[config.mk]
export PLATFORM = ihp-sg13g2
export DESIGN_NAME = btn_conditioner
export DESIGN_NICKNAME = d
export VERILOG_FILES = /design/src/rtl/chess_timer_pkg.sv /design/src/rtl/debounce_ch.sv /design/src/rtl/btn_conditioner.sv
export SDC_FILE = /design/constraint.sdc
export NUM_CORES = 1
export LEC_CHECK = 0
export ABC_AREA = 1
export BUFFER_PORTS_ARGS = -buffer_cell sg13g2_buf_2
export CORE_ASPECT_RATIO = 0.75
export CORE_MARGIN = 20
export CORE_UTILIZATION = 48
export CTS_CLUSTER_SIZE = 8
export DETAILED_ROUTE_END_ITERATION = 7
export PLACE_DENSITY = 0.75
export REMOVE_ABC_BUFFERS = 1
export SYNTH_ARGS = -nofsm -noshare
export SYNTH_HDL_FRONTEND = slang
export SYNTH_SLANG_ARGS = --single-unit
[constraint.sdc]
create_clock -name clk -period 2.5 [get_ports clk]
set_input_delay 0.5 -clock clk [delete_from_list [all_inputs] [get_ports clk]]
set_output_delay 0.5 -clock clk [all_outputs]
set_load 0.05 [all_outputs]
[src/rtl/chess_timer_pkg.sv]
// ---------------------------------------------------------------------------
// chess_timer_pkg
// Constants shared by the chess-timer front end.
//   BTN_ENABLE/BTN_RESET/BTN_SET/BTN_ADD : bit positions of the buttons in
//                                          the btn_* vectors
//   N_BTN_DEFAULT, N_SW                  : channel counts
//   *_DEFAULT                            : default debounce/repeat timing,
//                                          in clk cycles
//   cnt_width()                          : width of a counter that must
//                                          hold the value n
// ---------------------------------------------------------------------------
package chess_timer_pkg;

    localparam int BTN_ENABLE = 0;
    localparam int BTN_RESET  = 1;
    localparam int BTN_SET    = 2;
    localparam int BTN_ADD    = 3;

    localparam int N_BTN_DEFAULT = 4;
    localparam int N_SW          = 2;

    localparam int DEBOUNCE_CYCLES_DEFAULT = 500000;
    localparam int REPEAT_DELAY_DEFAULT    = 50000000;
    localparam int REPEAT_PERIOD_DEFAULT   = 10000000;

    // Only the add button auto-repeats by default.
    localparam logic [N_BTN_DEFAULT-1:0] REPEAT_MASK_DEFAULT =
        N_BTN_DEFAULT'(1) << BTN_ADD;

    // Width of a counter able to hold the value n (at least 1 bit).
    function automatic int cnt_width(input int n);
        return (n < 1) ? 1 : $clog2(n + 1);
    endfunction

endpackage

[src/rtl/debounce_ch.sv]
// ---------------------------------------------------------------------------
// debounce_ch
// One conditioned input channel: two-flop synchronizer, stability counter,
// debounced level, rising-edge press pulse and, when the build defines
// BTN_AUTOREPEAT_EN, an optional auto-repeat timer.
//
// Ports
//   clk    in   system clock, rising edge
//   reset  in   synchronous, active-high
//   raw    in   asynchronous raw level
//   level  out  debounced level
//   press  out  one-cycle pulse per accepted press (and per repeat);
//               tied low when PRESS_EN is 0
//
// Timing: a stable raw change shows up on level 2+DEBOUNCE_CYCLES edges
// after the first edge that samples it (2 synchronizer edges, then the
// counter needs DEBOUNCE_CYCLES edges of disagreement). press rises on the
// same edge that level goes 0->1.
//
// Macro BTN_AUTOREPEAT_EN: adds REPEAT_EN/REPEAT_DELAY/REPEAT_PERIOD
// parameters and the repeat timer. Without it no repeat logic exists.
// ---------------------------------------------------------------------------
module debounce_ch
    import chess_timer_pkg::*;
#(
    parameter int DEBOUNCE_CYCLES = DEBOUNCE_CYCLES_DEFAULT,
    parameter bit PRESS_EN        = 1'b1
`ifdef BTN_AUTOREPEAT_EN
    ,
    parameter bit REPEAT_EN       = 1'b0,
    parameter int REPEAT_DELAY    = REPEAT_DELAY_DEFAULT,
    parameter int REPEAT_PERIOD   = REPEAT_PERIOD_DEFAULT
`endif
) (
    input  logic clk,
    input  logic reset,
    input  logic raw,
    output logic level,
    output logic press
);

    localparam int CW = cnt_width(DEBOUNCE_CYCLES);
    // The edge that would bring the counter to DEBOUNCE_CYCLES toggles the
    // level instead, so the counter itself never exceeds DEBOUNCE_CYCLES-1.
    localparam logic [CW-1:0] CNT_LAST = CW'(DEBOUNCE_CYCLES - 1);

    logic          sync1;
    logic          sync2;
    logic [CW-1:0] cnt;
    logic          level_q;
    logic          press_q;

    logic          differ;
    logic          accept;
    logic          rise;
    logic          fall;
    logic          rep_fire;

    assign differ = (sync2 != level_q);
    assign accept = differ && (cnt == CNT_LAST);
    assign rise   = accept && !level_q;
    assign fall   = accept && level_q;

    always_ff @(posedge clk) begin
        if (reset) begin
            sync1   <= 1'b0;
            sync2   <= 1'b0;
            cnt     <= '0;
            level_q <= 1'b0;
            press_q <= 1'b0;
        end else begin
            sync1   <= raw;
            sync2   <= sync1;
            // Any agreement (glitch ended) or an accepted change restarts
            // the stability count from zero.
            if (!differ || accept) begin
                cnt <= '0;
            end else begin
                cnt <= cnt + 1'b1;
            end
            if (accept) begin
                level_q <= ~level_q;
            end
            press_q <= PRESS_EN && (rise || rep_fire);
        end
    end

`ifdef BTN_AUTOREPEAT_EN
    if (REPEAT_EN && PRESS_EN) begin : g_repeat
        localparam int RMAX = (REPEAT_DELAY > REPEAT_PERIOD) ? REPEAT_DELAY
                                                             : REPEAT_PERIOD;
        localparam int RW   = cnt_width(RMAX);

        logic [RW-1:0] rcnt;
        logic          periodic;  // 0: waiting out the initial delay
        logic [RW-1:0] rlast;
        logic          hold;

        // hold: level is high now and stays high across this edge. The
        // timer starts counting on the edge after the initial press pulse.
        assign hold     = level_q && !fall;
        assign rlast    = periodic ? RW'(REPEAT_PERIOD - 1)
                                   : RW'(REPEAT_DELAY - 1);
        assign rep_fire = hold && (rcnt == rlast);

        always_ff @(posedge clk) begin
            if (reset || !hold) begin
                rcnt     <= '0;
                periodic <= 1'b0;
            end else if (rep_fire) begin
                rcnt     <= '0;
                periodic <= 1'b1;
            end else begin
                rcnt     <= rcnt + 1'b1;
            end
        end
    end else begin : g_no_repeat
        assign rep_fire = 1'b0;
    end
`else
    assign rep_fire = 1'b0;
`endif

    assign level = level_q;
    assign press = press_q;

endmodule

[src/rtl/btn_conditioner.sv]
// ---------------------------------------------------------------------------
// btn_conditioner
// Synchronizes and debounces the chess-timer push buttons and player
// switches; produces debounced levels and one-cycle press pulses.
//
// Ports
//   clk        in   system clock, rising edge
//   reset      in   synchronous, active-high
//   btn_raw    in   [N_BTN] raw buttons (enable, reset, set, add)
//   sw_raw     in   [2]     raw player switches (bit0 p1, bit1 p2)
//   btn_level  out  [N_BTN] debounced button levels
//   btn_press  out  [N_BTN] one-cycle press pulses (and repeats)
//   sw_level   out  [2]     debounced switch levels (no pulses)
//
// Macro BTN_AUTOREPEAT_EN: buttons selected by REPEAT_MASK emit repeat
// pulses while held. Undefined: one pulse per press, REPEAT_* unused.
// ---------------------------------------------------------------------------
module btn_conditioner
    import chess_timer_pkg::*;
#(
    parameter int               N_BTN           = N_BTN_DEFAULT,
    parameter int               DEBOUNCE_CYCLES = DEBOUNCE_CYCLES_DEFAULT,
    parameter int               REPEAT_DELAY    = REPEAT_DELAY_DEFAULT,
    parameter int               REPEAT_PERIOD   = REPEAT_PERIOD_DEFAULT,
    parameter logic [N_BTN-1:0] REPEAT_MASK     = N_BTN'(REPEAT_MASK_DEFAULT)
) (
    input  logic             clk,
    input  logic             reset,
    input  logic [N_BTN-1:0] btn_raw,
    input  logic [1:0]       sw_raw,
    output logic [N_BTN-1:0] btn_level,
    output logic [N_BTN-1:0] btn_press,
    output logic [1:0]       sw_level
);

    logic [1:0] sw_press_unused;

    for (genvar i = 0; i < N_BTN; i++) begin : g_btn
        debounce_ch #(
            .DEBOUNCE_CYCLES (DEBOUNCE_CYCLES),
            .PRESS_EN        (1'b1)
`ifdef BTN_AUTOREPEAT_EN
            ,
            .REPEAT_EN       (REPEAT_MASK[i]),
            .REPEAT_DELAY    (REPEAT_DELAY),
            .REPEAT_PERIOD   (REPEAT_PERIOD)
`endif
        ) u_ch (
            .clk   (clk),
            .reset (reset),
            .raw   (btn_raw[i]),
            .level (btn_level[i]),
            .press (btn_press[i])
        );
    end

    for (genvar j = 0; j < N_SW; j++) begin : g_sw
        debounce_ch #(
            .DEBOUNCE_CYCLES (DEBOUNCE_CYCLES),
            .PRESS_EN        (1'b0)
        ) u_ch (
            .clk   (clk),
            .reset (reset),
            .raw   (sw_raw[j]),
            .level (sw_level[j]),
            .press (sw_press_unused[j])
        );
    end

`ifndef BTN_AUTOREPEAT_EN
    // Repeat configuration has no effect in this build.
    logic unused_repeat_cfg;
    assign unused_repeat_cfg = (^REPEAT_MASK) ^ (REPEAT_DELAY > 0)
                               ^ (REPEAT_PERIOD > 0);
`endif

endmodule

### Yosys cells after proc, flatten, opt, wreduce, memory -nomap -nowiden

Index checks and enable logic that the tools add are counted.

| word-level totals | value |
|---|---|
| bits of input ports | 8 |
| output and inout port bits | 10 |
| logic and storage cells | 84 |
| bits in registers | 136 |

| operators by class | value |
|---|---|
| bitwise operators | 6 |
| reduce and logical (&&, ||, !) cells | 32 |
| eq/ne operators | 12 |
| $add $sub $neg | 6 |

Operators by type and width:

| cell | number |
|---|---|
| $add A19 B1 Y19 const B | 6 |
| $eq A19 B19 Y1 const B | 6 |
| $reduce_or A2 Y1 | 6 |
| $logic_and A1 B1 Y1 | 10 |
| $logic_not A1 Y1 | 10 |
| $logic_or A1 B1 Y1 | 6 |
| $ne A1 B1 Y1 | 6 |
| $not A1 Y1 | 6 |

### Depth between registers and ports, before layout

Gate-level depths: netlist (run 1).

| logic depth | value |
|---|---|
| depth after elaboration | 4 |
| mapped depth | 17 |
| gate-level depth less buffers | 17 |

### Hierarchy

A second synthesis (run 1) with hierarchy kept.

| second synthesis, totals | value |
|---|---|
| cell total of the unflattened synthesis | 680 |
| area, all modules | 11,267.4 um^2 |

By module, submodules not included:

| module | times used | area each (um^2) | seq. area each (um^2) | cells an instance |
|---|---|---|---|---|
| debounce_ch at g_btn[0].u_ch ... | 4 | 1,887.0 | 1,126.7 | 112 |
| debounce_ch at g_sw[0].u_ch ... | 2 | 1,859.8 | 1,077.8 | 116 |

### Least setup slack after synthesis (run 1)

No wires, ideal clock.

| timing path | value |
|---|---|
| path type | flip-flop to flip-flop |
| start | register g_btn[3].u_ch.cnt[0] |
| end | register g_btn[3].u_ch.cnt[17] |
| library setup time | 119 ps |
| arrival | 1,368 ps |
| path buffers | 0 |
| path slack | 1,013 ps |
| clock period less this slack | 1,487 ps |
| data required time | 2,381 ps |
| stages on the path, launching flop included | 11 |
| path through | dfrbpq_1 -> nand3_1 -> nor3_2 -> nand4_1 -> nor3_2 -> nand4_1 -> nor3_2 -> nand2_2 -> nor2b_2 -> nor2_1 -> nor2_2 |

| between the ends | value |
|---|---|
| cells in the longest elaborated chain, start to end | 4 |
| elaborated cells on any way between the ends | 5 |
| those cells by class | add/sub (1); eq/ne (1); reduce/logical (3) |

Ends and longest elaborated chain:

| what | RTL line | RTL |
|---|---|---|
| start: declaration | debounce_ch.sv:49 | `logic [CW-1:0] cnt;` |
| start signal: assignment | debounce_ch.sv:79 | `cnt <= cnt + 1'b1;` |
| parallel branches: the longest is 4 deep, another holds $add A19 B1 Y19 | n/a |  |

Parallel ways; which one is timed is not known.
A chain may end at the register's enable or synchronous reset.

### Final worst setup path (run 1)

Ends and elaborated chain as after synthesis.

==> results of run 1 <==
-- per-layer routing --
layer | GRT usage (%) | wire length, um | part of all wire, %
Metal3 | 9.40 | 6650 | 45
Metal2 | 13.9 | 8090 | 54
Metal4 | 0 | 150 | 1.0
Metal5 | 0 | 1 | 0.0067
-- sequential cells by signal, indices dropped and copies added (netlist names) --
signal / count
g_btn.u_ch.cnt: 76
g_btn.u_ch.level: 4
g_btn.u_ch.press: 4
g_btn.u_ch.sync1: 4
g_btn.u_ch.sync2: 4
g_sw.u_ch.cnt: 38
g_sw.u_ch.level: 2
g_sw.u_ch.sync1: 2
g_sw.u_ch.sync2: 2
-- layout make-up --
type	instances	share of cell area, %
Multi-Input combinational cell	440	28.2
Clock buffer	49	10.8
Tie cell	136	7.10
Timing Repair Buffer	31	1.84
Clock inverter	8	0.313
Sequential cell	136	47.9
Inverter	97	3.80
-- synthesized netlist by cell type --
master	instances
or4_1	2
nand2_1	50
nor2_2	8
o21ai_1	4
nor2_1	140
xor2_1	6
inv_1	97
nor3_2	10
a21oi_1	6
nand2b_1	9
and2_1	1
and3_1	1
nor3_1	106
nor2b_1	21
nor4_1	10
nand3b_1	2
nand3_1	17
nor2b_2	16
dfrbpq_1	136
nand2_2	15
tiehi	1
nand4_1	16
buf_1	19
-- path summary, 6_finish.rpt --
kind / from / endpoint / depth (start not counted)
setup / recovery: g_btn[3].u_ch.cnt[0] / g_btn[3].u_ch.cnt[17] / 10
hold / removal: g_btn[2].u_ch.sync1 / g_btn[2].u_ch.sync2 / 1
setup reg to reg: g_btn[3].u_ch.cnt[0] / g_btn[3].u_ch.cnt[17] / 10
hold reg to reg: g_btn[2].u_ch.sync1 / g_btn[2].u_ch.sync2 / 1
-- logic make-up after synthesis --
family,count (synthesis),share of synthesized area [%]
flip-flops,136,59.2
AND/OR/NAND/NOR,424,33.3
XOR/XNOR,6,0.774
AO/OA/AOI/OAI,10,0.806
other,1,0.0645
buffers and inverters,116,5.92
-- metrics by stage --
step | power (mW) | hold WS [ns] | instances | setup WS (ns) | utilization, %
final | 5.67 | 0.257 | 897 | 0.653 | 61.2
after global routing | 5.82 | 0.266 | 897 | 0.417 | 61.2
after CTS | 5.71 | 0.258 | 897 | 0.668 | 61.2
after detailed placement | 3.04 | 0.251 | 840 | 0.692 | 54.4
after global placement | 3.04 | 0.248 | 840 | 0.791 | 54.4
after floorplan | 3.02 | 0.243 | 809 | 1.01 | -
-- power by group through the flow --
stage                     combinational (mW)  clock [mW]  sequential, mW
after CTS                             0.0513        2.70            2.96
after global placement                0.0506           0            2.99
after floorplan                       0.0366           0            2.99
final                                 0.0543        2.65            2.96
after detailed placement              0.0509           0            2.99
after global routing                  0.0636        2.79            2.96
==> impl_metrics.ini, run 1 <==
[synthesis]
yosysTopAreaCell = dfrbpq_1
netlist_top_cells_area = dfrbpq_1, nor2_1, nor3_1
yosys_register_bits = 136
avgSynthCellArea_um2 = 16.2
ys.warnings.count = 1
syn_area_um2 = 11300
syn_inst = 693
synth.top_cell.area_share_pct = 59.2
synth_seq_area_share_pct = 59.2
synth_cell_type_count = 23

[timing]
slew_headroom_pct = 89.5
finalSetupTns_ns = 0
skew_ns = 0.00712
post-route-min-period_ns = 1.85
worst_pin_slew_ns = 0.264
grt_setup_unrepaired = no
finalSetupViolCount = 0
fmax_mhz = 541
drv_fanout = 1
hold_viol = 0
post-route-period-util_pct = 73.9
finalMaxSlewViolations = 0

[floorplanning]
row_count = 34
die_h_um = 173
core_um2 = 22700
start_util_pct = 49.6
die_area_um2 = 37400
die_x_um = 217
well_tap_count = 0
io_pins = 18

[setup_path]
crit_path_frequent_cell = nor3_2
critPathLaunchType = flop
cpMaxStageDelayCell = nand4_1
path_cells = nand3_1 > nor3_2 > nand4_1 > nor3_2 > nand4_1 > nor3_2 > nand2_2 > nor2b_2 > nor2_1 > nor2_2
path_buf_inv = 0
r2r_setup_slack_ns = 0.65
required_ns = 2.74
cp_slowest_stage_delay_ns = 0.25
cp_top_family = simple AND/OR/NAND/NOR gates
path_max_fanout = 6
endpoint_kind = flop
critPathKind = reg -> reg
cp.arrival_ns = 2.09

[power_and_ir_drop]
p_leak_nw = 619
powerDensity_nw_per_um2 = 408
p_comb_share_pct = 1.0
seq_power_share_pct = 52.3
p_int_mw = 4.88
power_switching_share_pct = 14.0
pwr-share-clk_pct = 46.8
ir_worst_vdd_mv = 5.44
p_sw_mw = 0.797

[flow_run]
maxCapViolations = 0

[detailed_routing]
vias_per_cell = 5.04
vias = 4517
drt_iter0_markers = 180
dr.pass1.iters = 4
drt-total-wl_um = 14900
ant_nets = 0
route.detailed.drc = 0
wl_per_cell_um = 16.6

[final_layout]
register_area_um2 = 6660
area_growth_pct = 23.5
fin_area_um2 = 13900
mostFrequentLayoutCell = nor2_1
nets = 899
drive_gt1_share_pct = 12.8
num_antenna_cells = 0
multi_input_area_um2 = 3920
final_cell_mix = nor2_1, dfrbpq_1, tiehi
fill_cells = 1191

[clocking]
postCtsHoldBufs = 0
cts_root_buf = buf_8
ctsResizeCount = 0
cts.sinks = 136
insertion_delay_ns = 0.36
cts_setup_buffers = 0
h-tree-depth = 5
cts_inserted_buffers = 49
cts_tree = done
cts_buffer_depth = 3
cts.clk_slew.worst_paths_ns = 0.02

[outcome]
outcome = finished, violations left
violations = max-fanout violations

[global_route]
grt_max_degree = 17
first_global_vias = 4685
grt_pass1_wl_um = 25400
grt_overflow = 0
grt_usage_pct = 5.69
antenna_found_initial = 0

[placed_design]
gp_congestion = 0.498
port_buffers = 17
placed_area_um2 = 12400
hpwlAfterDp_um = 10700

[worst_hold_path]
min_path_type = reg -> reg
(Power assumes the default switching activity.)
==> run 2, diff against run 1 <==
- PLACE_DENSITY: 0.75 -> 0.77
- clock period: 2.5 -> 1.48 ns (I/O delays scaled with it)
==> run 2 against run 1 <==
The run ends with max-fanout violations, negative setup slack unresolved. Via count rose by 9.6%. Flip-flop and latch count did not move. Clock power rose by 70%.
==> impl_metrics.ini, run 2 (same netlist as run 1, synthesis figures left out) <==
[outcome]
outcome = finished, violations left
violations = max-fanout violations, negative setup slack

[timing]
finalSetupTns_ns = -0.185
post-route-period-util_pct = 104
grt_setup_unrepaired = yes
hold_viol = 0
fin_hold_ws_ns = 0.0851
finalSetupViolCount = 6
worst_pin_slew_ns = 0.211
fin_ws_ns = -0.0582
slew_headroom_pct = 91.6
skew_ns = 0.00894
fmax_mhz = 650
drv_fanout = 1
post-route-min-period_ns = 1.54
finalMaxSlewViolations = 0

[final_layout]
area_growth_pct = 32.4
fin_area_um2 = 14900
post-route-util_pct = 65.6
instances_no_fill = 1002
mostFrequentLayoutCell = tiehi
drive_gt1_share_pct = 17.6
nets = 1004
regMostFlops = g_btn.u_ch.cnt
num_antenna_cells = 0
largest_reg_flops = 76
final_cell_mix = tiehi, nor2_1, dfrbpq_1
reg_top3 = g_btn.u_ch.cnt x76, g_sw.u_ch.cnt x38
fill_cells = 1076

[setup_path]
cp.arrival_ns = 1.79
cp_slowest_stage_delay_ns = 0.20
endpoint_kind = flop
required_ns = 1.73
path_buf_inv = 0
critPathLaunchType = flop
path_cells = nand2_2 > nor2b_2 > nand2_2 > nor2b_2 > nand2_2 > nor2_2 > nand2_2 > nor2b_2 > nand4_1 > nor2b_2 > nand3_1 > nor2_2 > nand2b_1 > nand2_1 > nor2_1
cpMaxStageDelayCell = nand3_1
cp_top_family = simple AND/OR/NAND/NOR gates
path_max_fanout = 4
critPathKind = reg -> reg

[global_route]
first_global_vias = 4915
grt_util_metal4_pct = 0
grt_max_degree = 17
metal2_usage_pct = 14.5
grt_pass1_wl_um = 26700
grt_usage_pct = 6.01
antenna_found_initial = 0
grt.busiest_layer = Metal2
grtUsagemetal3_pct = 10.1
grt_overflow = 0

[floorplanning]
die_h_um = 173
die_x_um = 217
die_area_um2 = 37400
core_um2 = 22700
well_tap_count = 0
start_util_pct = 49.6
row_count = 34
io_pins = 18

[detailed_routing]
dr.pass1.iters = 4
vias = 4951
vias_per_cell = 4.94
wl_metal3_um = 7280
metal2_length_um = 9270
drt-total-wl_um = 16900
ant_nets = 0
wl_metal4_um = 401
drt_iter0_markers = 208
wl_per_cell_um = 16.9
route.detailed.drc = 0

[clocking]
insertion_delay_ns = 0.37
postCtsHoldBufs = 0
cts_buffer_depth = 3
cts_tree = done
cts_root_buf = buf_8
cts_inserted_buffers = 49
cts.sinks = 136
h-tree-depth = 5
cts.clk_slew.worst_paths_ns = 0.02

[power_and_ir_drop]
ir_worst_vdd_mv = 8.87
p_leak_nw = 582
powerDensity_nw_per_um2 = 646

[placed_design]
gp_congestion = 0.501
placed_area_um2 = 12700
hpwlAfterDp_um = 11200
dp.cells = 882
port_buffers = 17

[worst_hold_path]
min_path_type = in -> reg

[flow_run]
maxCapViolations = 0
## run 2: cell types whose count changed in the layout (fill, tap and decap cells not counted), moves of 7 or more
cell	previous run	this run
buf_1	14	111
dfrbpq_1	136	123
dfrbpq_2	0	13
inv_1	105	98
inv_2	0	7
nand2_1	50	37
nand2_2	15	28
nor2_1	140	133
nor2_2	8	15
nor3_1	106	98
nor3_2	10	18
## run 2: what timing repair did
item | 4_1_cts | 5_1_grt
endpoints found under the hold margin | 0 | 0
pin swaps | 7 | 26
setup buffers | 15 | 50
setup endpoints to repair | 20 | 64
resized for setup | 6 | 50
## run 2: stage by stage
step                total power, mW  setup slack [ns]
finish                         9.62           -0.0582
global route                   9.85            -0.183
CTS                            9.66           0.00372
detailed placement             5.14           -0.0571
global placement               5.14            0.0295
floorplan                      5.11          -0.00680
## run 2: final timing paths
| kind | from | endpoint | slack, ns | depth (start not counted) |
|---|---|---|---|---|
| worst max-delay path | g_sw[0].u_ch.cnt[1] | g_sw[0].u_ch.cnt[17] | -0.06 | 15 |
| worst min-delay path | sw_raw[1] | g_sw[1].u_ch.sync1 | 0.09 | 2 |
| worst min register to register | g_btn[0].u_ch.sync1 | g_btn[0].u_ch.sync2 | 0.25 | 1 |
| worst max register to register | g_sw[0].u_ch.cnt[1] | g_sw[0].u_ch.cnt[17] | -0.06 | 15 |
## run 2: power breakdown
| group | switching [mW] | internal [mW] |
|---|---|---|
| Sequential | 0.00469 | 5.00 |
| Combinational | 0.0784 | 0.0291 |
| Clock | 1.29 | 3.21 |
## run 2: worst reg2reg max path: cells and delay by family, from the launching register on
kind | cells | stage delay (ns)
simple gates | 15 | 1.25
flops | 1 | 0.18
## run 2: metal layers
layer / part of all wire, % / vias to the layer above
Metal4: 2.4 / 0
Metal2: 55 / 2075
Metal3: 43 / 73
Metal5: 0 / -
Metal1: - / 2803
## run 2: final cells by class
class,instances,area (um^2),share of cell area [%]
clock inverters,8,43.5,0.292
inverters,97,541,3.63
tie cells,136,987,6.62
clock buffers,49,1500,10.1
flip-flops and latches,136,6690,44.9
repair buffers,136,1070,7.16
multi-input cells,440,4070,27.3
